--- src/rtl/mult_seq_n.sv ---
// mult_seq_n: sequential shift-add multiplier, one multiplier bit retired per clock.
// Supports unsigned and two's complement operands. Signed operands are converted to
// magnitudes on start, multiplied unsigned, and the product is negated in a final FIX
// cycle when the operand signs differ. Latency is fixed at WIDTH+1 cycles after the
// sampling edge.
//
// Ports:
//   clk          rising-edge clock
//   reset_n      asynchronous active-low reset
//   start        request a multiply (accepted only when idle or done)
//   signed_op    1 = two's complement operands/product, 0 = unsigned
//   multiplicand operand A, sampled with start
//   multiplier   operand B, sampled with start
//   busy         high while the operation is in progress (RUN, FIX)
//   ready        high while the product is valid (DONE)
//   product      2*WIDTH-bit result register
//   count        iterations completed in the current operation

module mult_seq_n #(
    parameter int unsigned WIDTH = 16,
    parameter int unsigned CW    = $clog2(WIDTH + 1)
) (
    input  logic               clk,
    input  logic               reset_n,
    input  logic               start,
    input  logic               signed_op,
    input  logic [WIDTH-1:0]   multiplicand,
    input  logic [WIDTH-1:0]   multiplier,
    output logic               busy,
    output logic               ready,
    output logic [2*WIDTH-1:0] product,
    output logic [CW-1:0]      count
);

    typedef enum logic [1:0] {
        StIdle,
        StRun,
        StFix,
        StDone
    } state_e;

    state_e               state_q, state_d;
    logic [WIDTH-1:0]     mcand_q, mcand_d;
    logic                 neg_q, neg_d;
    logic [2*WIDTH-1:0]   product_q, product_d;
    logic [CW-1:0]        count_q, count_d;

    logic [WIDTH-1:0]     mag_a;
    logic [WIDTH-1:0]     mag_b;
    logic [WIDTH:0]       sum;
    logic [CW-1:0]        count_inc;

    // Operand magnitudes; the magnitude of the most negative value still fits unsigned.
    always_comb begin
        mag_a = (signed_op && multiplicand[WIDTH-1]) ? -multiplicand : multiplicand;
        mag_b = (signed_op && multiplier[WIDTH-1])   ? -multiplier   : multiplier;
    end

    // Partial-product add keeps the carry so the shift can bring it into the top bit.
    always_comb begin
        if (product_q[0]) begin
            sum = {1'b0, product_q[2*WIDTH-1:WIDTH]} + {1'b0, mcand_q};
        end else begin
            sum = {1'b0, product_q[2*WIDTH-1:WIDTH]};
        end
        count_inc = count_q + CW'(1);
    end

    always_comb begin
        state_d   = state_q;
        mcand_d   = mcand_q;
        neg_d     = neg_q;
        product_d = product_q;
        count_d   = count_q;

        case (state_q)
            StIdle, StDone: begin
                if (start) begin
                    mcand_d   = mag_a;
                    product_d = {{WIDTH{1'b0}}, mag_b};
                    neg_d     = signed_op & (multiplicand[WIDTH-1] ^ multiplier[WIDTH-1]);
                    count_d   = '0;
                    state_d   = StRun;
                end
            end
            StRun: begin
                product_d = {sum, product_q[WIDTH-1:1]};
                count_d   = count_inc;
                if (count_inc == CW'(WIDTH)) begin
                    state_d = StFix;
                end
            end
            StFix: begin
                if (neg_q) begin
                    product_d = -product_q;
                end
                state_d = StDone;
            end
            default: begin
                state_d = StIdle;
            end
        endcase
    end

    always_ff @(posedge clk or negedge reset_n) begin
        if (!reset_n) begin
            state_q   <= StIdle;
            mcand_q   <= '0;
            neg_q     <= 1'b0;
            product_q <= '0;
            count_q   <= '0;
        end else begin
            state_q   <= state_d;
            mcand_q   <= mcand_d;
            neg_q     <= neg_d;
            product_q <= product_d;
            count_q   <= count_d;
        end
    end

    assign busy    = (state_q == StRun) || (state_q == StFix);
    assign ready   = (state_q == StDone);
    assign product = product_q;
    assign count   = count_q;

endmodule

--- config.mk ---
export PLATFORM = asap7
export DESIGN_NAME = mult_seq_n
export DESIGN_NICKNAME = d
export VERILOG_FILES = /design/src/rtl/mult_seq_n.sv
export SDC_FILE = /design/constraint.sdc
export NUM_CORES = 1
export LEC_CHECK = 0
export BUFFER_PORTS_ARGS = -buffer_cell BUFx4_ASAP7_75t_R
export CORE_ASPECT_RATIO = 0.75
export CORE_MARGIN = 1
export CORE_UTILIZATION = 30
export CORNER = BC
export CTS_CLUSTER_DIAMETER = 8
export DETAILED_ROUTE_END_ITERATION = 12
export SYNTH_ARGS = -nofsm -noshare
export SYNTH_HDL_FRONTEND = slang
export SYNTH_SLANG_ARGS = --single-unit
--- constraint.sdc ---
# times in ps, capacitances in fF
create_clock -name clk -period 284 [get_ports clk]
set_input_delay 28.4 -clock clk [delete_from_list [all_inputs] [get_ports clk]]
set_output_delay 28.4 -clock clk [all_outputs]
set_load 5 [all_outputs]
--- asap7_excerpts/config.mk ---
# Some lines of asap7/config.mk
# The design's config.mk overrides what is set with ?=.
export DONT_USE_CELLS          = *x1p*_ASAP7* *xp*_ASAP7*
export DONT_USE_CELLS          += SDF* ICG*
export IO_PLACER_H             ?= M4
export IO_PLACER_V             ?= M5
export PLACE_DENSITY ?= 0.60
export MIN_ROUTING_LAYER       ?= M2
export MIN_CLK_ROUTING_LAYER   ?= M4
export MAX_ROUTING_LAYER       ?= M7
--- asap7_excerpts/tech.lef ---
# Some lines of asap7/lef/asap7_tech_1x_201209.lef
LAYER M1
  TYPE ROUTING ;
  DIRECTION VERTICAL ;
  PITCH 0.036 ;
  WIDTH 0.018 ;
END M1
LAYER M2
  TYPE ROUTING ;
  DIRECTION HORIZONTAL ;
  WIDTH 0.018 ;
  PITCH 0.045 0.036 ;
END M2
LAYER M3
  TYPE ROUTING ;
  DIRECTION VERTICAL ;
  PITCH 0.036 ;
  WIDTH 0.018 ;
END M3
LAYER M4
  TYPE ROUTING ;
  DIRECTION HORIZONTAL ;
  PITCH 0.048 ;
  WIDTH 0.024 ;
END M4
LAYER M5
  TYPE ROUTING ;
  DIRECTION VERTICAL ;
  PITCH 0.048 ;
  WIDTH 0.024 ;
END M5
LAYER M6
  TYPE ROUTING ;
  DIRECTION HORIZONTAL ;
  PITCH 0.064 ;
  WIDTH 0.032 ;
END M6
LAYER M7
  TYPE ROUTING ;
  DIRECTION VERTICAL ;
  PITCH 0.064 ;
  WIDTH 0.032 ;
  TYPE ROUTING ;
  DIRECTION VERTICAL ;
END M7
# Some lines of asap7/lef/asap7sc7p5t_28_R_1x_220121a.lef
SITE asap7sc7p5t
  CLASS CORE ;
  SIZE 0.054 BY 0.270 ;
END asap7sc7p5t
--- asap7_excerpts/setRC.tcl ---
# Some lines of asap7/setRC.tcl
# Resistance in kohm and capacitance in fF, per um of wire. Final timing uses extracted values instead.
set_layer_rc -layer M2 -resistance 4.62311E-02 -capacitance 1.84542E-01
set_layer_rc -layer M3 -resistance 3.63251E-02 -capacitance 1.53955E-01
set_layer_rc -layer M4 -resistance 2.03083E-02 -capacitance 1.89434E-01
set_layer_rc -layer M5 -resistance 1.93005E-02 -capacitance 1.71593E-01
set_layer_rc -layer M6 -resistance 1.18619E-02 -capacitance 1.76146E-01
set_layer_rc -layer M7 -resistance 1.25311E-02 -capacitance 1.47030E-01
set_wire_rc -signal -resistance 3.23151E-02 -capacitance 1.73323E-01
set_wire_rc -clock -resistance 5.13971E-02 -capacitance 1.44549E-01
--- asap7_excerpts/cells.lib ---
/* Excerpt of the cell library that the flow read, with its values unchanged. It holds, for a
   selection of cell families, the type with the most instances after synthesis. Some cells of the
   worst setup path after layout are included. Delay tables are given for some arcs of that path,
   cut to the rows and columns near its slews and loads. Where several tables fit an arc's edges,
   the slowest sets its delay; tables that set no delay on this path are left out. Further tables
   are examples, with their first few index points only. All files have the units and conditions of
   the first. Everything else is left out. */
/* asap7/lib/NLDM/asap7sc7p5t_AO_RVT_FF_nldm_211120.lib.gz */
library (asap7sc7p5t_AO_RVT_FF_nldm_211120) {
  delay_model : table_lookup;
  capacitive_load_unit (1,ff);
  leakage_power_unit : "1pW";
  time_unit : "1ps";
  voltage_unit : "1V";
  nom_temperature : 0;
  nom_voltage : 0.77;
  operating_conditions (PVT_0P77V_0C) {
    process : 1;
    temperature : 0;
    voltage : 0.77;
  }
  lu_table_template (delay_template_7x7_x1) {
    variable_1 : input_net_transition;
    variable_2 : total_output_net_capacitance;
  }
  cell (AO21x1_ASAP7_75t_R) {
    area : 0.08748;
    leakage_power () {
      value : 82.0151;
    }
    pin (Y) {
      direction : output;
      function : "(A1 * A2) + (B)";
      max_capacitance : 46.08;
    }
    pin (A1) {
      direction : input;
      capacitance : 0.620008;
    }
    pin (A2) {
      direction : input;
      capacitance : 0.634173;
    }
    pin (B) {
      direction : input;
      capacitance : 0.634463;
    }
  }
  cell (AO221x1_ASAP7_75t_R) {
    area : 0.1458;
    pin (Y) {
      direction : output;
      function : "(A1 * A2) + (B1 * B2) + (C)";
      max_capacitance : 46.08;
      timing () {
        related_pin : "B2";
        timing_sense : positive_unate;
        timing_type : combinational;
        when : "(A1 * !A2 * B1 * !C)";
        cell_rise (delay_template_7x7_x1) {
          index_1 ("20, 40, 80");
          index_2 ("0.72, 1.44, 2.88");
          values ( \
            "19.414, 21.9975, 26.491", \
            "22.0427, 24.713, 29.2589", \
            "26.06, 28.8105, 33.4488" \
          );
        }
      }
    }
    pin (A1) {
      direction : input;
      capacitance : 0.524398;
    }
    pin (A2) {
      direction : input;
      capacitance : 0.490212;
    }
    pin (B1) {
      direction : input;
      capacitance : 0.570435;
    }
    pin (B2) {
      direction : input;
      capacitance : 0.537586;
    }
    pin (C) {
      direction : input;
      capacitance : 0.534412;
    }
  }
}
/* asap7/lib/NLDM/asap7sc7p5t_INVBUF_RVT_FF_nldm_220122.lib.gz */
library (asap7sc7p5t_INVBUF_RVT_FF_nldm_211120) {
  cell (INVx1_ASAP7_75t_R) {
    area : 0.04374;
    leakage_power () {
      value : 32.6162;
    }
    pin (Y) {
      direction : output;
      function : "!A";
      max_capacitance : 46.08;
    }
    pin (A) {
      direction : input;
      capacitance : 0.683716;
    }
  }
}
/* asap7/lib/NLDM/asap7sc7p5t_OA_RVT_FF_nldm_211120.lib.gz */
library (asap7sc7p5t_OA_RVT_FF_nldm_211120) {
  power_lut_template (power_template_7x7_x1) {
    variable_1 : input_transition_time;
    variable_2 : total_output_net_capacitance;
  }
  cell (OA21x2_ASAP7_75t_R) {
    area : 0.10206;
    leakage_power () {
      value : 118.393;
    }
    pin (Y) {
      direction : output;
      function : "(A1 * B) + (A2 * B)";
      max_capacitance : 92.16;
      internal_power () {
        related_pin : "B";
        when : "(!A1 * A2)";
        rise_power (power_template_7x7_x1) {
          index_1 ("5, 10, 20");
          index_2 ("1.44, 2.88");
          values ( \
            "0.2211, 0.231332", \
            "0.215092, 0.224645", \
            "0.210249, 0.217085" \
          );
        }
      }
    }
    pin (A1) {
      direction : input;
      capacitance : 0.618357;
    }
    pin (A2) {
      direction : input;
      capacitance : 0.64849;
    }
    pin (B) {
      direction : input;
      capacitance : 0.636321;
    }
  }
}
/* asap7/lib/NLDM/asap7sc7p5t_SIMPLE_RVT_FF_nldm_211120.lib.gz */
library (asap7sc7p5t_SIMPLE_RVT_FF_nldm_250407) {
  lu_table_template (delay_template_7x7) {
    variable_1 : input_net_transition;
    variable_2 : total_output_net_capacitance;
  }
  cell (AND4x1_ASAP7_75t_R) {
    area : 0.10206;
    pin (Y) {
      direction : output;
      function : "(A * B * C * D)";
      max_capacitance : 46.08;
      timing () {
        related_pin : "D";
        timing_sense : positive_unate;
        timing_type : combinational;
        cell_rise (delay_template_7x7) {
          index_1 ("10, 20");
          index_2 ("0.72, 1.44");
          values ( \
            "22.1376, 25.022", \
            "23.1777, 26.0617" \
          );
        }
      }
    }
    pin (A) {
      direction : input;
      capacitance : 0.65759;
    }
    pin (B) {
      direction : input;
      capacitance : 0.613859;
    }
    pin (C) {
      direction : input;
      capacitance : 0.612111;
    }
    pin (D) {
      direction : input;
      capacitance : 0.630056;
    }
  }
  cell (FAx1_ASAP7_75t_R) {
    area : 0.20412;
    pin (CON) {
      direction : output;
      function : "(!A * !B) + (!A * !CI) + (!B * !CI)";
      max_capacitance : 46.08;
      timing () {
        related_pin : "B";
        timing_sense : negative_unate;
        timing_type : combinational;
        when : "(A * !CI)";
        cell_fall (delay_template_7x7) {
          index_1 ("10, 20");
          index_2 ("1.44, 2.88");
          values ( \
            "16.6264, 22.5406", \
            "19.5495, 25.5166" \
          );
        }
      }
    }
    pin (SN) {
      direction : output;
      function : "(A * B * !CI) + (A * !B * CI) + (!A * B * CI) + (!A * !B * !CI)";
      max_capacitance : 46.08;
    }
    pin (A) {
      direction : input;
      capacitance : 2.04328;
    }
    pin (B) {
      direction : input;
      capacitance : 2.24198;
    }
    pin (CI) {
      direction : input;
      capacitance : 1.65129;
    }
  }
}
/* asap7/lib/NLDM/asap7sc7p5t_SEQ_RVT_FF_nldm_220123.lib */
library (asap7sc7p5t_SEQ_RVT_FF_nldm_220123) {
  lu_table_template (delay_template_7x7) {
    variable_1 : input_net_transition;
    variable_2 : total_output_net_capacitance;
  }
  power_lut_template (passive_power_template_7x1) {
    variable_1 : input_transition_time;
  }
  cell (DFFASRHQNx1_ASAP7_75t_R) {
    area : 0.37908;
    leakage_power () {
      value : 190.671;
    }
    pin (QN) {
      direction : output;
      function : "IQN";
      max_capacitance : 46.08;
      timing () {
        related_pin : "CLK";
        timing_sense : non_unate;
        timing_type : rising_edge;
        cell_fall (delay_template_7x7) {
          index_1 ("20, 40, 80");
          index_2 ("1.44, 2.88, 5.76");
          values ( \
            "44.7739, 51.0991, 60.73", \
            "48.9207, 55.2367, 64.8754", \
            "54.4289, 60.7485, 70.3828" \
          );
        }
      }
    }
    pin (CLK) {
      direction : input;
      capacitance : 0.503152;
      internal_power () {
        when : "(!D * !RESETN * !SETN * !QN)";
        rise_power (passive_power_template_7x1) {
          index_1 ("5, 10, 20");
          values ( \
            "0.3345, 0.32966, 0.324972" \
          );
        }
      }
    }
    pin (D) {
      direction : input;
      capacitance : 0.623429;
    }
    pin (RESETN) {
      direction : input;
      capacitance : 0.802909;
    }
    pin (SETN) {
      direction : input;
      capacitance : 1.16446;
    }
    ff (IQN,IQNN) {
      clear : "!SETN";
      clocked_on : "CLK";
      next_state : "!D";
      preset : "!RESETN";
    }
  }
}
**Cells and area after synthesis, for the excerpt's cell types**

Cells by type:

| library cell | count | area of all instances (um2) |
|---|---|---|
| INVx1 | 60 | 2.624 |
| DFFASRHQNx1 | 56 | 21.228 |
| OA21x2 | 49 | 5.001 |
| AO21x1 | 46 | 4.024 |
| AO221x1 | 12 | 1.750 |
| AND4x1 | 12 | 1.225 |
| FAx1 | 1 | 0.204 |
| types not in the excerpt (38) | 370 | 42.544 |
| total | 606 | 78.601 |

**Cell delays on the worst setup path of the routed design**

Loads are pin plus wire capacitance. Wire resistance can move a delay away from a plain table lookup.

- Kind: reg2reg
- Clock arrival at the launching flip-flop: 46.6 ps

Arcs:

| library cell | timing arc | edge in and out | input wire delay (ps) | input slew (ps) | load (fF) | arc delay (ps) | output arrival (ps) |
|---|---|---|---|---|---|---|---|
| DFFASRHQNx1 | CLK -> QN | rise -> fall | 0.0 | 23.3 | 2.05 | 48.1 | 94.7 |
| INVx2 | A -> Y | fall -> rise | 0.1 | 22.8 | 4.37 | 14.1 | 108.9 |
| FAx1 | B -> CON | rise -> fall | 0.3 | 18.8 | 2.15 | 22.0 | 131.2 |
| MAJx2 | C -> Y | fall -> fall | 0.4 | 30.6 | 1.27 | 25.0 | 156.6 |
| MAJx2 | C -> Y | fall -> fall | 0.2 | 9.2 | 3.11 | 23.4 | 180.1 |
| OA211x2 | A1 -> Y | fall -> fall | 0.3 | 14.1 | 4.09 | 28.7 | 209.1 |
| OAI21x1 | A2 -> Y | fall -> rise | 0.6 | 18.7 | 2.35 | 14.9 | 224.6 |
| AO221x1 | B2 -> Y | rise -> rise | 0.3 | 20.6 | 2.24 | 24.5 | 249.5 |
| XNOR2x2 | B -> Y | rise -> rise | 0.1 | 18.6 | 1.70 | 24.4 | 274.0 |
| AND4x1 | D -> Y | rise -> rise | 0.1 | 10.0 | 0.71 | 22.1 | 296.1 |
| OR3x1 | B -> Y | rise -> rise | 0.1 | 11.3 | 0.66 | 12.0 | 308.2 |

- Arrival time: 308.3 ps
- Required time: 319.8 ps
- Path slack: 11.5 ps

==> run summary <==
========================================================================================
Number of instances in the synthesized netlist ............................          606
Share of the synthesized area in the top cell type ........................        0.270
Via count normalized by instance count ....................................         7.43
Endpoint of the worst hold-timing path ....................................   mcand_q[0]
Overflow left after global routing ........................................            0
Non-filler instance count after layout ....................................          846
Sequence of cells on the critical path .................................... INVx2 -> FAx1 -> MAJx2 -> MAJx2 -> OA211x2 -> OAI21x1 -> AO221x1 -> XNOR2x2 -> AND4x1 -> OR3x1
Slowest Stage Delay on Critical Path ......................................        48 ps
Total setup violations reported at the end of the flow ....................            0
Number of antenna cells inserted ..........................................            0
GR Util All Layers ........................................................       0.0685
Hold Path Depth ...........................................................            2
CTS H-tree depth ..........................................................            2
Final period util .........................................................        0.960
Share of cells above drive strength 1 .....................................        0.449
Net Switching .............................................................      1460 uW
Setup TNS .................................................................         0 ps
Kind of end point of the critical path ....................................         flop
Proportion of synthesized chip area in sequential cells ...................        0.270
Prevailing post-synth register cell .......................................  DFFASRHQNx1
Sinks on the clock net ....................................................           56
Power density over cell area .............................................. 37700 mW/mm^2
Worst Setup Start Kind ....................................................         flop
Startpoint of the most critical register-to-register path .................  product[17]
Vias after detailed routing ...............................................         6286
Reg power frac ............................................................        0.204
Worst reg2reg path endpoint ...............................................  product[29]
Switch share ..............................................................        0.419
Longest Clk Path Bufs .....................................................            2
Row count .................................................................           51
Worst hold start .......................................................... multiplicand[0]
M4 demand-to-capacity share in global routing .............................       0.0209
Most used cell along the critical path ....................................        MAJx2
Dominant cell type by area after synthesis ................................  DFFASRHQNx1
Worst slew margin relative to its limit ...................................        0.599
Number of global-route vias before repair .................................         5584
Global-route wire length before repair ....................................      2950 um
Largest driver fanout on the critical path ................................            4
Post-synthesis cell type count ............................................           45
Total wirelength of the detailed-routed design ............................      1890 um
Routed length per placed instance .........................................      2.24 um
DIE AREA ..................................................................     331 um^2
CTS tree ..................................................................         done
Async SR Flop Fraction ....................................................         1.00
Worst hold slack ..........................................................      2.27 ps
Layout overhead on the synthesized area ...................................        17.4%
Post-layout net count .....................................................          780
Layer carrying the most global-route usage ................................           M2
Hold/Removal Path Class ...................................................       in2reg
Unrepaired setup endpoints after global routing ...........................           no
Placed Cells ..............................................................          835
Total clock buffers created by CTS ........................................            5
Buffer cell driving the clock tree root ...................................        BUFx4
Total of warnings raised by yosys .........................................            1
Post-route DRC violation count ............................................            0
Post-Place Cell Area ......................................................    91.2 um^2
Effective utilization at floorplan ........................................        0.306
M3 demand-to-capacity share in global routing .............................        0.124
Final Skew ................................................................      4.35 ps
Classification of the worst setup path ....................................      reg2reg
Global Route M2 Usage .....................................................        0.176
Outcome ................................................................... complete, no violations
Final core utilization ....................................................        0.360
Required @ worst endpoint .................................................       320 ps
Pin count of the biggest net entering global routing ......................           57
Worst skew pair latency ...................................................        48 ps
Post-Synthesis Mean Instance Area .........................................   0.130 um^2
Area of all placed cells without fillers ..................................    92.3 um^2
Internal Dissipation ......................................................      2020 uW
Data arrival time of the critical path ....................................       308 ps
Slack of the worst reg-to-reg path ........................................        11 ps
Floorplan core area .......................................................     257 um^2
Flip-flop and latch count after synthesis .................................           56
Critical-path cell with the highest stage delay ...........................  DFFASRHQNx1
Maximum resistive drop on vdd .............................................    0.00931 V
Number of port buffers ....................................................           74
Hold Fails Final Rpt ......................................................            0
Max-slew violation count ..................................................            0
Die H .....................................................................      16.0 um
Count of cells along the worst register-to-register path ..................           10
Combinational power share .................................................        0.745
Top-level I/O count .......................................................           75
1st-iter DRT viols ........................................................          136
Number of max-cap violations ..............................................            0
Final RePlAce weighted congestion .........................................        0.549
Detailed-router iteration count before antenna repair .....................            4
Time the final worst path needs with I/O delays and setup .................       273 ps
Static leakage power ......................................................    0.0559 uW
Cell area after synthesis .................................................    78.6 um^2
Clock slew at the register clock pins of the worst setup and hold paths ...        23 ps
Overall die width .........................................................      20.7 um
Routed Antenna Nets .......................................................            0
Maximum achievable frequency ..............................................     3670 MHz
Total half-perimeter wirelength after legalization and detailed placement .      1430 um
Least-Margin Pin Slew .....................................................       128 ps
Share of total power in the clock network .................................        0.051
Biggest area contributors in the synthesized netlist ...................... DFFASRHQNx1, XOR2x2, OA21x2
========================================================================================
final cells by class:
| type | instances | area, um^2 |
|---|---|---|
| clock inverter | 1 | 0.0729 |
| clock buffer | 7 | 0.816 |
| fill | 1312 | 164 |
| tap | 102 | 2.97 |
| multi-input combinational | 445 | 50.5 |
| inverter | 60 | 2.64 |
| timing repair buffer | 119 | 11.6 |
| sequential | 56 | 21.2 |
| tie | 56 | 2.45 |
through the flow:
stage               setup WS, ps  power, uW
CTS                         7.04       3480
finish                      11.5       3480
detailed placement          10.1       3300
global placement            12.5       3300
global route                1.52       3610
floorplan                   3.71       2880
cell usage after synthesis (4+ instances only):
master,number
OAI21x1,11
NAND2x1,37
AO21x1,46
OA21x2,49
XNOR2x2,30
OR2x2,14
INVx1,60
AND2x2,27
BUFx2,27
AND3x1,37
AND5x1,5
OR5x1,4
AO22x1,6
AO32x1,11
AOI21x1,7
AOI22x1,4
OA211x2,19
NOR2x1,10
AO221x1,12
OR4x1,7
DFFASRHQNx1,56
MAJx2,14
OR3x1,24
XOR2x2,38
AND4x1,12
BUFx6f,7
worst max path at each step:
stage | start | end | slack (ps) | cells past startpoint
2_1_floorplan | product[17] | product[27] | 4 | 11
3_3_place_gp | mcand_q[1] | product[29] | 12 | 10
3_5_place_dp | mcand_q[1] | product[29] | 10 | 10
4_1_cts | mcand_q[1] | product[29] | 7 | 10
5_1_grt | mcand_q[1] | product[29] | 2 | 10
6_report | product[17] | product[29] | 11 | 10
state kept, by name, indices dropped and copies added (netlist names):
signal	flops
count	5
product	32
state_q	2
mcand_q	16
neg_q	1
kinds of logic (layout without fill, tap and decap cells):
logic type,Yosys count,in the layout,synth area share
AO/OA/AOI/OAI,180,180,0.262
buffers and inverters,104,187,0.0866
flip-flops,56,56,0.270
AND/OR/NAND/NOR,182,182,0.216
other,1,56,0.000556
adder cells (fa/ha/maj),15,15,0.0260
XOR/XNOR,68,68,0.139
power by group through the flow:
stage	registers, uW	clock network (uW)	logic, uW
finish	708	177	2590
global route	723	187	2700
CTS	709	180	2600
detailed placement	719	0	2590
global placement	717	0	2590
floorplan	670	0	2220
what timing repair did:
action / 4_1_cts / 5_1_grt
setup endpoints to repair: 0 / 3
resized for setup: 0 / 0
setup buffers: 0 / 1
endpoints found under the hold margin: 4 / 0
hold buffers: 2 / 0
metal layers:
metal  vias to the layer above  wire, um
M2                        3567       847
M7                           -         0
M6                           0         0
M4                          51       160
M1                        2354         -
M3                         314       834
M5                           0        48
cell usage in the layout (no fill, tap or decap), drive strengths merged, types with 4 or more instances in the layout:
| cell type | Yosys | routed |
|---|---|---|
| OA211 | 19 | 19 |
| NOR2 | 10 | 10 |
| BUF | 44 | 126 |
| AND3 | 37 | 37 |
| OAI21 | 11 | 11 |
| MAJ | 14 | 14 |
| XNOR2 | 30 | 30 |
| AO22 | 6 | 6 |
| AND2 | 28 | 28 |
| OR3 | 25 | 25 |
| AO21 | 46 | 46 |
| AO32 | 11 | 11 |
| NAND2 | 37 | 37 |
| OR4 | 7 | 7 |
| AND5 | 7 | 7 |
| INV | 60 | 61 |
| DFFASRHQN | 56 | 56 |
| OA21 | 49 | 49 |
| AO221 | 13 | 13 |
| TIEHI | 1 | 56 |
| AND4 | 13 | 13 |
| XOR2 | 38 | 38 |
| AOI22 | 4 | 4 |
| OR2 | 14 | 14 |
| OR5 | 4 | 4 |
| AOI21 | 7 | 7 |
worst max-delay path: cells and delay by family, from the launching register on:
kind / cells / cell delay (ps)
xor gates and xnor gates: 1 / 24
and+or+nand+nor: 2 / 34
adders and majority gates: 3 / 70
AOI/OAI and AO/OA: 3 / 68
buffers and inverters: 1 / 14
DFF: 1 / 48
Power figures use the tool's default switching activity.
